## src/rtl/active_deserialize.sv

```systemverilog
// active_deserialize
// Packs a serial stream of {last, data} beats into one wide vector of NO lanes
// plus an active-lane count. It is the receiving end of the active-count
// serialization path.
//
// Ports:
//   clk        rising-edge clock
//   rst        asynchronous active-low reset
//   din_valid  input beat valid
//   din_ready  input beat ready (low only while a vector is held and not taken)
//   din_data   input beat {last, data[W_DATA-1:0]}
//   dout_valid output vector valid
//   dout_ready output vector ready
//   dout_data  output vector {active, lane[NO-1] .. lane[0]}, lane 0 in the LSBs;
//              lanes at or above active are driven as zero
//   overflow   one-cycle pulse when a vector closes at NO beats without last
module active_deserialize #(
  parameter int W_DATA   = 16,
  parameter int NO       = 4,
  parameter int W_ACTIVE = 3
) (
  input  logic                         clk,
  input  logic                         rst,
  input  logic                         din_valid,
  output logic                         din_ready,
  input  logic [W_DATA:0]              din_data,
  output logic                         dout_valid,
  input  logic                         dout_ready,
  output logic [W_ACTIVE+NO*W_DATA-1:0] dout_data,
  output logic                         overflow
);

  localparam int W_CNT = $clog2(NO);

  typedef enum logic {
    FILL = 1'b0,
    HOLD = 1'b1
  } state_e;

  state_e               state_q, state_d;
  logic [W_CNT-1:0]     cnt_q, cnt_d;
  logic [W_ACTIVE-1:0]  active_q, active_d;
  logic                 overflow_q, overflow_d;

  // Two lane banks: fill_q collects the vector under construction, out_q is
  // what is presented. Beats that arrive while a vector is held only ever
  // touch fill_q, so the presented lanes cannot change under the consumer.
  logic [W_DATA-1:0]    fill_q [NO];
  logic [W_DATA-1:0]    fill_d [NO];
  logic [W_DATA-1:0]    out_q  [NO];
  logic [W_DATA-1:0]    out_d  [NO];

  logic                 hold;
  logic                 accept;
  logic                 close_vec;
  logic                 beat_last;
  logic [W_DATA-1:0]    beat_data;

  assign hold       = (state_q == HOLD);
  assign beat_last  = din_data[W_DATA];
  assign beat_data  = din_data[W_DATA-1:0];

  // Taking a vector frees the output this cycle, so a new beat may be
  // accepted in the same cycle and back-to-back vectors need no bubble.
  assign din_ready  = !hold || dout_ready;
  assign accept     = din_valid && din_ready;
  assign close_vec  = accept && (beat_last || (cnt_q == W_CNT'(NO - 1)));

  assign dout_valid = hold;
  assign overflow   = overflow_q;

  always_comb begin
    state_d    = state_q;
    cnt_d      = cnt_q;
    active_d   = active_q;
    overflow_d = 1'b0;
    fill_d     = fill_q;
    out_d      = out_q;

    if (accept) begin
      for (int i = 0; i < NO; i++) begin
        if (W_CNT'(i) == cnt_q) begin
          fill_d[i] = beat_data;
        end
      end
      cnt_d = close_vec ? '0 : cnt_q + W_CNT'(1);
    end

    if (close_vec) begin
      // The closing beat goes straight into the output bank since it is not
      // yet visible in fill_q.
      for (int i = 0; i < NO; i++) begin
        out_d[i] = (W_CNT'(i) == cnt_q) ? beat_data : fill_q[i];
      end
      active_d   = W_ACTIVE'(cnt_q) + W_ACTIVE'(1);
      overflow_d = !beat_last;
      state_d    = HOLD;
    end else if (hold && dout_ready) begin
      state_d = FILL;
    end
  end

  always_ff @(posedge clk or negedge rst) begin
    if (!rst) begin
      state_q    <= FILL;
      cnt_q      <= '0;
      active_q   <= '0;
      overflow_q <= 1'b0;
      for (int i = 0; i < NO; i++) begin
        fill_q[i] <= '0;
        out_q[i]  <= '0;
      end
    end else begin
      state_q    <= state_d;
      cnt_q      <= cnt_d;
      active_q   <= active_d;
      overflow_q <= overflow_d;
      fill_q     <= fill_d;
      out_q      <= out_d;
    end
  end

  // Lanes beyond the active count may hold stale data from earlier vectors,
  // so they are masked to zero on the way out.
  always_comb begin
    dout_data = '0;
    for (int i = 0; i < NO; i++) begin
      dout_data[i*W_DATA +: W_DATA] = (W_ACTIVE'(i) < active_q) ? out_q[i] : '0;
    end
    dout_data[W_ACTIVE+NO*W_DATA-1 -: W_ACTIVE] = active_q;
  end

endmodule

```

## config.mk

```make
export PLATFORM = asap7
export DESIGN_NAME = active_deserialize
export DESIGN_NICKNAME = d
export VERILOG_FILES = /design/src/rtl/active_deserialize.sv
export SDC_FILE = /design/constraint.sdc
export NUM_CORES = 1
export LEC_CHECK = 0
export ABC_AREA = 1
export BUFFER_PORTS_ARGS = -buffer_cell BUFx2_ASAP7_75t_R
export CORE_ASPECT_RATIO = 1.4
export CORE_MARGIN = 2.5
export CORE_UTILIZATION = 55
export CORNER = TC
export DETAILED_ROUTE_END_ITERATION = 6
export PLACE_DENSITY = 0.8
export SLEW_MARGIN = 20
export SYNTH_ARGS = -nofsm -noshare
export SYNTH_HDL_FRONTEND = slang
export SYNTH_SLANG_ARGS = --single-unit
```

## constraint.sdc

```tcl
# times in ps, capacitances in fF
create_clock -name clk -period 270 [get_ports clk]
set_input_delay 54 -clock clk [delete_from_list [all_inputs] [get_ports clk]]
set_output_delay 54 -clock clk [all_outputs]
set_load 1 [all_outputs]
```

# After elaboration in Yosys (flattened, before gate mapping)
# Cells that the tools add are included.
[totals]
register_bits = 135
input_bits = 21
out_inout_bits = 70
elab_cells = 43
[op_classes]
n_mux = 12
reduce_logical = 9
n_eq_ne = 4
magnitude_cmp = 4
addsub = 2
[op_table]
columns = ["op", "n"]
rows = [
  ["$mux W16", 8],
  ["$lt A1 B3 Y1 const A", 2],
  ["$lt A2 B3 Y1 const A", 2],
  ["$eq A2 B2 Y1 const A", 2],
  ["$add A2 B1 Y3 const B", 1],
  ["$logic_and A1 B1 Y1", 3],
  ["$mux W1", 3],
  ["$add A2 B1 Y2 const B", 1],
  ["$eq A1 B2 Y1 const A", 1],
  ["$eq A2 B2 Y1 const B", 1],
  ["$logic_not A1 Y1", 2],
  ["$logic_not A2 Y1", 1],
  ["$logic_or A1 B1 Y1", 2],
  ["$mux W2", 1],
  ["$reduce_bool A2 Y1", 1],
]

# Logic depth before layout (Yosys ltp)
# Gate-level depths: netlist of run 1.
[depth]
ltp_word = 5
depth_mapped = 7
mapped_depth_nobuf = 4

# Least setup slack after synthesis of run 1
# No wires, ideal clock.
[synth_path]
path_kind = "reg-to-output"
start = "register active_q[2]"
end = "output dout_data[10]"
required_time_ps = 216.0
path_buffers = 3
arrival_time_ps = 188.2
slack_ps = 27.8
path_stages_with_launch = 6
cell_sequence = "DFFASRHQNx1 > BUFx3 > AND3x1 > BUFx3 > BUFx3 > NOR2x1"
[synth_between]
elab_chain_len = 2
[synth_rtl]
columns = ["element", "line", "source"]
rows = [
  ["start: declaration", "42", "logic [W_ACTIVE-1:0] active_q, active_d;"],
  ["start signal: assignment", "116", "active_q <= active_d;"],
  ["$lt A1 B3 Y1", "128", "dout_data[i*W_DATA +: W_DATA] = (W_ACTIVE'(i) < active_q) ? out_q[i] : '0;"],
  ["$mux W16", "128", ""],
  ["end: declaration", "29", "output logic [W_ACTIVE+NO*W_DATA-1:0] dout_data,"],
]
# Every way passes these cells.

# Worst setup path after layout of run 1
[layout_path]
start = "register active_q[2]"
end = "output dout_data[39]"
[layout_between]
elab_chain_len = 2
[layout_rtl]
columns = ["element", "line"]
rows = [
  ["$lt A2 B3 Y1", "128"],
  ["$mux W16", "128"],
]
# Every way passes these cells.

==> impl_metrics.json, run 1 <==
{
  "power.switching_uw": 1063,
  "ios": 91,
  "grt_pass1_wl_um": 3836,
  "drtPass1Iterations": 3,
  "antenna_cells": 0,
  "pwr-share-comb": 0.409,
  "via_per_inst": 6.904,
  "ys_seq_elements": 135,
  "critPathRequiredTime_ps": 216,
  "tightestPinTransition_ps": 157.2,
  "critPathMaxFanout": 8,
  "cts.sink_count": 135,
  "violations": "setup timing",
  "grt_pass1_vias": 6903,
  "start_util": 0.5651,
  "slew_headroom": 0.5089,
  "avgSynthCellArea_um2": 0.1492,
  "min_path_type": "in2reg",
  "ir_drop_mv": 5.990,
  "wl_m3_um": 1295,
  "cts_buffer_depth": 2,
  "drive_gt1_frac": 0.2847,
  "synthCells": 748,
  "yosysUniqueCellTypes": 20,
  "clock-root-buffer": "BUFx4",
  "crit_family": "flip-flops",
  "clock.fmax_mhz": 3118,
  "finalCritPeriodShare": 1.188,
  "yosys.area.top_type": "DFFASRHQNx1",
  "cp.arrival_ps": 267,
  "endpoint_kind": "primary output",
  "final_common_cell": "OAI21x1",
  "post_drt_wl_per_cell_um": 2.248,
  "fin_util": 0.6831,
  "fp.coreArea_um2": 197.4,
  "final_max_slew_viol_count": 0,
  "syn2layout_area_growth_pct": 20.87,
  "fin_tns_setup_ps": -2899,
  "crit_path_end": "dout_data[39]",
  "finalPower_uw": 2663,
  "overflow": 0,
  "die_area_um2": 372.3,
  "final_cell_mix": "OAI21x1, DFFASRHQNx1, TIEHIx1, AOI21x1, AND2x2",
  "seqPwrFrac": 0.378,
  "reg2reg_depth": 4,
  "yosysWarnings": 1,
  "htree_levels": 4,
  "worstSetupPathType": "reg2out",
  "vias": 7657,
  "crit_path_start": "active_q[2]",
  "cp_slowest_cell": "DFFASRHQNx1",
  "fin_skew_ps": 5.284,
  "finalSetupViolations": 64,
  "cp.depth": 5,
  "yosysTopAreaCellShare": 0.4586,
  "wirelength_um": 2493,
  "place_inst": 1061,
  "wl_m4_um": 335,
  "grt.total_usage": 0.08131,
  "cts.clk_slew.worst_paths_ps": 15,
  "clock_latency_ps": 83,
  "port_buffers": 90,
  "drtIter0Drc": 160,
  "final_cell_count_no_fill": 1109,
  "drc": 0,
  "run_status": "finished with violations",
  "slowest_delay_ps": 73,
  "setup_ws_ps": -50.68,
  "die_width_um": 17.04,
  "sw_frac_of_total": 0.3993,
  "max_cap_viol_count": 0,
  "worstReg2RegStart": "dout_valid",
  "cts_buffers": 17,
  "grt_max_degree": 64,
  "synth.area.top_cells": "DFFASRHQNx1, OAI21x1, AOI21x1",
  "p_leak_uw": 0.09736,
  "m2Wirelength_um": 813,
  "ys_seq_area_frac": 0.4586,
  "p_per_area_mw_per_mm2": 19750,
  "place_hpwl_um": 1701,
  "rows": 61,
  "intPower_uw": 1600,
  "cp_cell_sequence": "INVx2, AO21x2, BUFx6f, AND2x2, BUFx2",
  "syn_area_um2": 111.6,
  "clockPowerShare": 0.213,
  "finalHoldViolations": 0,
  "r2r_slack_ps": 9,
  "rsz0062_at_grt": "yes",
  "drtAntennaViolNets": 0,
  "cp-start-kind": "flip-flop",
  "die_y_um": 21.85,
  "gp_congestion": 0.5514,
  "period_needed_ps": 320.7,
  "cts_tree": "done",
  "nets": 995,
  "r2r_end": "fill_q[35]",
  "crit_buf_inv": 3
}
[repair_timing]
item / CTS / global route
setup buffers: 6 / 2
pin swaps: 4 / 1
endpoints found under the hold margin: 45 / 2
resized for setup: 60 / 21
hold buffers: 3 / 1
setup endpoints to repair: 64 / 66
cloned: 3 / 2
[power groups by stage]
stage                     combinational, µW  sequential, µW  clock, µW
final                                  1090            1010        566
after global routing                   1150            1020        589
after CTS                              1080            1000        569
after detailed placement               1020            1010          0
after global placement                 1010            1010          0
after floorplan                         843             987          0
[sequential cells by signal, summed over array words and instances, names as in the netlist]
register / cells
fill_q: 64
out_q: 64
active_q: 3
cnt_q: 2
dout_valid: 1
overflow: 1
[cells by family (layout without fill, tap and decap cells)]
| logic type | Yosys count | after routing | synth area share |
|---|---|---|---|
| AOI/OAI and AO/OA | 331 | 331 | 0.3457 |
| buffers and inverters | 137 | 241 | 0.08075 |
| DFF | 135 | 135 | 0.4586 |
| other | 1 | 135 | 0.0003920 |
| and+or+nand+nor | 144 | 145 | 0.1145 |
[how the worst min path moves through the flow]
| stage | depth (start not counted) | from | to |
|---|---|---|---|
| floorplan | 0 | rst | active_q[0] |
| global placement | 3 | out_q[21] | out_q[21] |
| detailed placement | 3 | out_q[31] | out_q[31] |
| CTS | 3 | din_data[16] | overflow |
| global route | 3 | din_data[16] | overflow |
| finish | 3 | din_data[16] | overflow |
[area by class of cell]
class / count / area, µm²
tie: 135 / 5.905
clock inverter: 12 / 1.371
tap: 122 / 3.558
fill: 1012 / 62.58
multi-input combinational: 476 / 52.66
inverter: 74 / 3.383
timing repair buffer: 135 / 13.12
sequential: 135 / 51.18
clock buffer: 20 / 3.689
[stage by stage]
step                      cell area, µm²  setup slack, ps  hold slack (ps)
final                              134.9           -50.68            5.156
after detailed placement           125.8            21.92            65.47
after global routing               134.9           -61.11            3.215
after CTS                          133.5           -46.56            5.271
after global placement             125.8            24.42            64.90
after floorplan                    117.4            27.75            32.84
[Yosys cell counts]
cell type,n
AND2x2,82
AND3x1,1
AO21x1,1
AOI21x1,96
BUFx2,27
BUFx3,21
BUFx4,1
BUFx4f,9
BUFx6f,5
DFFASRHQNx1,135
INVx1,71
INVx2,1
INVx3,1
INVx4,1
NAND2x1,6
NAND2x2,3
NOR2x1,50
OAI21x1,234
OR2x2,2
TIEHIx1,1
[worst min-delay path, delay by kind of cell]
kind	cells	cell delay [ps]
buf+inv	2	35
simple gates	1	14
[per-layer routing]
metal	vias to the layer above	global-route usage
M1	2767	-
M2	4312	0.1842
M3	511	0.1670
M4	65	0.02808
M5	2	0.01624
M6	0	0
M7	-	0
Note: power is estimated with default switching activity, not from simulation.
==> run 2: changes to the inputs <==
==> constraint.sdc (replaced) <==
# times in ps, capacitances in fF
create_clock -name clk -period 270 [get_ports clk]
set_input_delay 27 -clock clk [delete_from_list [all_inputs] [get_ports clk]]
set_output_delay 27 -clock clk [all_outputs]
set_load 1 [all_outputs]
==> run 2 against run 1 <==
The flow still finishes with violations (setup timing); critical endpoint is now dout_data[24]; non-clock buffer count is 21 higher; combinational power hardly changed; clock power is 11% higher; sequential share of layout area is 0.37 points lower; critical path type unchanged; sequential power hardly changed; sequential cell count stayed put.
==> impl_metrics.json, run 2 (synthesized netlist as in run 1, its figures left out) <==
{
  "run_status": "finished with violations",
  "violations": "setup timing",
  "nets": 1017,
  "grt.total_usage": 0.08344,
  "final_max_slew_viol_count": 0,
  "wirelength_um": 2534,
  "drtIter0Drc": 82,
  "p_per_area_mw_per_mm2": 20020,
  "period_needed_ps": 285.0,
  "setup_ws_ps": -15.02,
  "final_cell_count_no_fill": 1129,
  "syn2layout_area_growth_pct": 22.07,
  "endpoint_kind": "primary output",
  "worst_hold_slack_ps": 1.158,
  "cp-start-kind": "flip-flop",
  "grt_pass1_wl_um": 3948,
  "die_area_um2": 372.3,
  "hold_start": "din_data[11]",
  "cts_tree": "done",
  "hold_depth": 4,
  "finalSetupViolations": 64,
  "critPathMaxFanout": 8,
  "grt_max_degree": 40,
  "clock-root-buffer": "BUFx4",
  "clock.fmax_mhz": 3509,
  "fp.coreArea_um2": 197.4,
  "min_path_type": "in2reg",
  "die_width_um": 17.04,
  "ir_drop_mv": 6.572,
  "drive_gt1_frac": 0.2949,
  "grt_pass1_vias": 7071,
  "finalCritPeriodShare": 1.056,
  "post_drt_wl_per_cell_um": 2.244,
  "fin_skew_ps": 5.250,
  "finalPower_uw": 2727,
  "port_buffers": 90,
  "cts_buffers": 17,
  "drtPass1Iterations": 4,
  "rows": 61,
  "reg2reg_depth": 6,
  "holdPathEnd": "out_q[59]",
  "cts_buffer_depth": 2,
  "vias": 7738,
  "p_leak_uw": 0.09848,
  "place_inst": 1060,
  "slew_headroom": 0.4490,
  "max_cap_viol_count": 0,
  "top_regs": "fill_q (64), out_q (64), active_q (3)",
  "worstSetupPathType": "reg2out",
  "final_common_cell": "OAI21x1",
  "r2r_end": "overflow",
  "gp_congestion": 0.5553,
  "dp_slack_ps": 33.87,
  "start_util": 0.5651,
  "via_per_inst": 6.854,
  "ios": 91,
  "finalHoldViolations": 0,
  "critPathRequiredTime_ps": 243,
  "drc": 0,
  "overflow": 0,
  "final_cell_mix": "OAI21x1, DFFASRHQNx1, TIEHIx1, AOI21x1",
  "tightestPinTransition_ps": 176.3,
  "rsz0062_at_grt": "yes",
  "antenna_cells": 0,
  "place_hpwl_um": 1726,
  "cts.clk_slew.worst_paths_ps": 16,
  "drtAntennaViolNets": 0,
  "cts.sink_count": 135,
  "htree_levels": 4,
  "r2r_slack_ps": 25,
  "die_y_um": 21.85,
  "clock_latency_ps": 84,
  "cp.arrival_ps": 258,
  "fin_util": 0.6899,
  "worstReg2RegStart": "dout_valid"
}
## run 2: cell count changes in the layout (fill, tap and decap cells not counted), moves of 3 or more
cell,delta
BUFx2,+20
BUFx10,+5
BUFx3,+4
NOR2x1,+4
NOR2x2,-4
INVx6,-3
## run 2: area by class of cell
| class | instances | area [µm²] |
|---|---|---|
| Tie cell | 135 | 5.905 |
| Clock inverter | 3 | 0.2624 |
| Multi-Input combinational cell | 477 | 52.63 |
| Fill cell | 974 | 61.24 |
| Inverter | 74 | 3.383 |
| Tap cell | 122 | 3.558 |
| Sequential cell | 135 | 51.18 |
| Timing Repair Buffer | 156 | 14.07 |
| Clock buffer | 27 | 5.220 |
## run 2: power by group
group          switching [µW]  internal [µW]
logic                     645            446
clock network             232            399
registers                 154            851
total                    1030           1700
## run 2: through the flow
stage                     cell area, µm²  TNS (ps)
final                              136.2    -686.7
after floorplan                    117.4         0
after global routing               136.2     -1460
after global placement             125.4         0
after detailed placement           125.4         0
after CTS                          135.3    -855.4
## run 2: worst max path at each step
stage / to / depth (start not counted) / start / slack [ps]
6_report: dout_data[24] / 4 / active_q[2] / -15
5_1_grt: dout_data[39] / 4 / active_q[2] / -28
4_1_cts: dout_data[40] / 4 / active_q[2] / -19
3_5_place_dp: dout_data[40] / 4 / active_q[1] / 34
3_3_place_gp: out_q[49] / 4 / cnt_q[0] / 35
2_1_floorplan: out_q[20] / 6 / dout_valid / 43
## run 2: metal layers
layer | GRT usage | routed length [µm]
M7 | 0 | 0
M6 | 0 | 0
M5 | 0.01667 | 55
M4 | 0.03171 | 350
M3 | 0.1718 | 1305
M2 | 0.1857 | 822
## run 2: timing repair
| action | in CTS | in global routing |
|---|---|---|
| setup buffers | 4 | 0 |
| hold buffers | 26 | 4 |
| gates cloned | 5 | 0 |
| endpoints found under the hold margin | 165 | 5 |
| setup endpoints to repair | 64 | 64 |
| resized for setup | 68 | 10 |
| pin swaps | 19 | 10 |
## run 2: critical path: stages, from the launching register on
cell and delay (ps):
DFFASRHQNx1 74, BUFx3 31, AND2x6 32, NOR2x2 13, BUFx3 18
==> run 3: changes to the inputs <==
==> constraint.sdc (replaced) <==
# times in ps, capacitances in fF
create_clock -name clk -period 290 [get_ports clk]
set_input_delay 29 -clock clk [delete_from_list [all_inputs] [get_ports clk]]
set_output_delay 29 -clock clk [all_outputs]
set_load 1 [all_outputs]
==> run 3 against run 2 <==
The flow still finishes with violations (setup timing); die area is the same; clock skew shrank 0.30 ps; core utilization shrank 2.1 points; non-clock buffer count shrank 14; wire length shrank 4.7%; register-to-register slack lost 5 ps; final cell count shrank 1.2%; sequential cell count is the same; critical endpoint is now dout_data[21]; highest routed layer unchanged.
==> impl_metrics.json, run 3 (synthesized netlist as in run 1, its figures left out) <==
{
  "run_status": "finished with violations",
  "violations": "setup timing",
  "final_common_cell": "OAI21x1",
  "start_util": 0.5651,
  "final_cell_count_no_fill": 1116,
  "finalCritPeriodShare": 1.015,
  "final_area_um2": 132.1,
  "cts_tree": "done",
  "drtPass1Iterations": 3,
  "syn2layout_area_growth_pct": 18.42,
  "endpoint_kind": "primary output",
  "tightestPinTransition_ps": 176.7,
  "post_drt_wl_per_cell_um": 2.163,
  "cts_buffer_depth": 2,
  "vias": 7636,
  "grt_pass1_vias": 6982,
  "p_per_area_mw_per_mm2": 18410,
  "reg2reg_depth": 4,
  "critPathRequiredTime_ps": 261,
  "cts.sink_count": 135,
  "overflow": 0,
  "slew_headroom": 0.4479,
  "htree_levels": 4,
  "ir_drop_mv": 5.618,
  "rows": 61,
  "fin_util": 0.6693,
  "drc": 0,
  "rsz0062_at_grt": "yes",
  "via_per_inst": 6.842,
  "final_cell_mix": "OAI21x1, DFFASRHQNx1, TIEHIx1, BUFx2, AOI21x1",
  "ios": 91,
  "finalHoldViolations": 0,
  "drtIter0Drc": 210,
  "port_buffers": 90,
  "place_inst": 1057,
  "clock_latency_ps": 84,
  "drive_gt1_frac": 0.2676,
  "fp.coreArea_um2": 197.4,
  "grt_max_degree": 69,
  "finalSetupViolations": 17,
  "setup_ws_ps": -4.210,
  "placed_area_um2": 124.8,
  "cts_buffers": 17,
  "wirelength_um": 2414,
  "cp-start-kind": "flip-flop",
  "hold_depth": 4,
  "top_regs": "fill_q (64), out_q (64), active_q (3)",
  "p_leak_uw": 0.09105,
  "die_y_um": 21.85,
  "clock.fmax_mhz": 3399,
  "cp.arrival_ps": 265,
  "nets": 1002,
  "place_hpwl_um": 1661,
  "period_needed_ps": 294.2,
  "antenna_cells": 0,
  "drtAntennaViolNets": 0,
  "dp_slack_ps": 37.67,
  "grt.total_usage": 0.08092,
  "min_path_type": "in2reg",
  "final_max_slew_viol_count": 0,
  "die_area_um2": 372.3,
  "cts.clk_slew.worst_paths_ps": 16,
  "die_width_um": 17.04,
  "fin_skew_ps": 4.954,
  "critPathMaxFanout": 16,
  "max_cap_viol_count": 0,
  "clock-root-buffer": "BUFx4",
  "worstSetupPathType": "reg2out",
  "gp_congestion": 0.5554,
  "grt_pass1_wl_um": 3858,
  "finalPower_uw": 2433
}
==> run 3: cell types whose count changed in the layout (fill, tap and decap cells not counted), sizes merged <==
| cell | delta |
|---|---|
| AND2 | -1 |
| INV | +6 |
| BUF | -18 |
==> run 3: final cells by class <==
| class | count | area, µm² |
|---|---|---|
| flip-flops and latches | 135 | 51.18 |
| fillers | 1085 | 65.30 |
| repair buffers | 142 | 11.52 |
| well taps | 122 | 3.558 |
| multi-input cells | 476 | 51.47 |
| tie cells | 135 | 5.905 |
| clock buffers | 23 | 4.432 |
| clock inverters | 9 | 0.7436 |
| inverters | 74 | 3.339 |
==> run 3: final timing paths <==
path / slack, ps / endpoint / startpoint
max: -4 / dout_data[21] / active_q[2]
min: 4 / out_q[55] / din_data[7]
max reg2reg: 19 / fill_q[22] / dout_valid
min reg2reg: 65 / out_q[31] / out_q[31]
max in group asynchronous: 208 / fill_q[13] / rst
min in group asynchronous: 13 / out_q[23] / rst
==> run 3: power by group <==
| group | internal [µW] | switching, µW |
|---|---|---|
| registers | 792 | 137 |
| clock network | 326 | 229 |
| logic | 371 | 578 |
==> run 3: timing repair <==
action	4_1_cts	5_1_grt
gates resized for setup	4	9
hold buffers	23	3
gates cloned	1	0
endpoints found under the setup margin	48	64
setup buffers	0	0
pin swaps	1	1
hold endpoints to repair	267	3
==> run 3: critical path, cell delays in order, from the launching register on <==
cell and delay [ps]:
DFFASRHQNx1 67, AND2x2 58, NOR2x1 22, BUFx2 25
==> run 3: metrics by stage <==
step / hold WS (ps) / setup TNS, ps
2_1_floorplan: 7.837 / 0
3_3_place_gp: 54.21 / 0
3_5_place_dp: 53.52 / 0
4_1_cts: 1.590 / -117.5
5_1_grt: 0.7570 / -627.3
6_report: 3.985 / -43.85
==> run 3: metal layers <==
metal	wire, µm	track usage	share of wire
M5	53	0.01838	0.022
M4	309	0.03000	0.13
M2	812	0.1805	0.34
M6	0	0	0
M3	1238	0.1653	0.51
M7	0	0	0
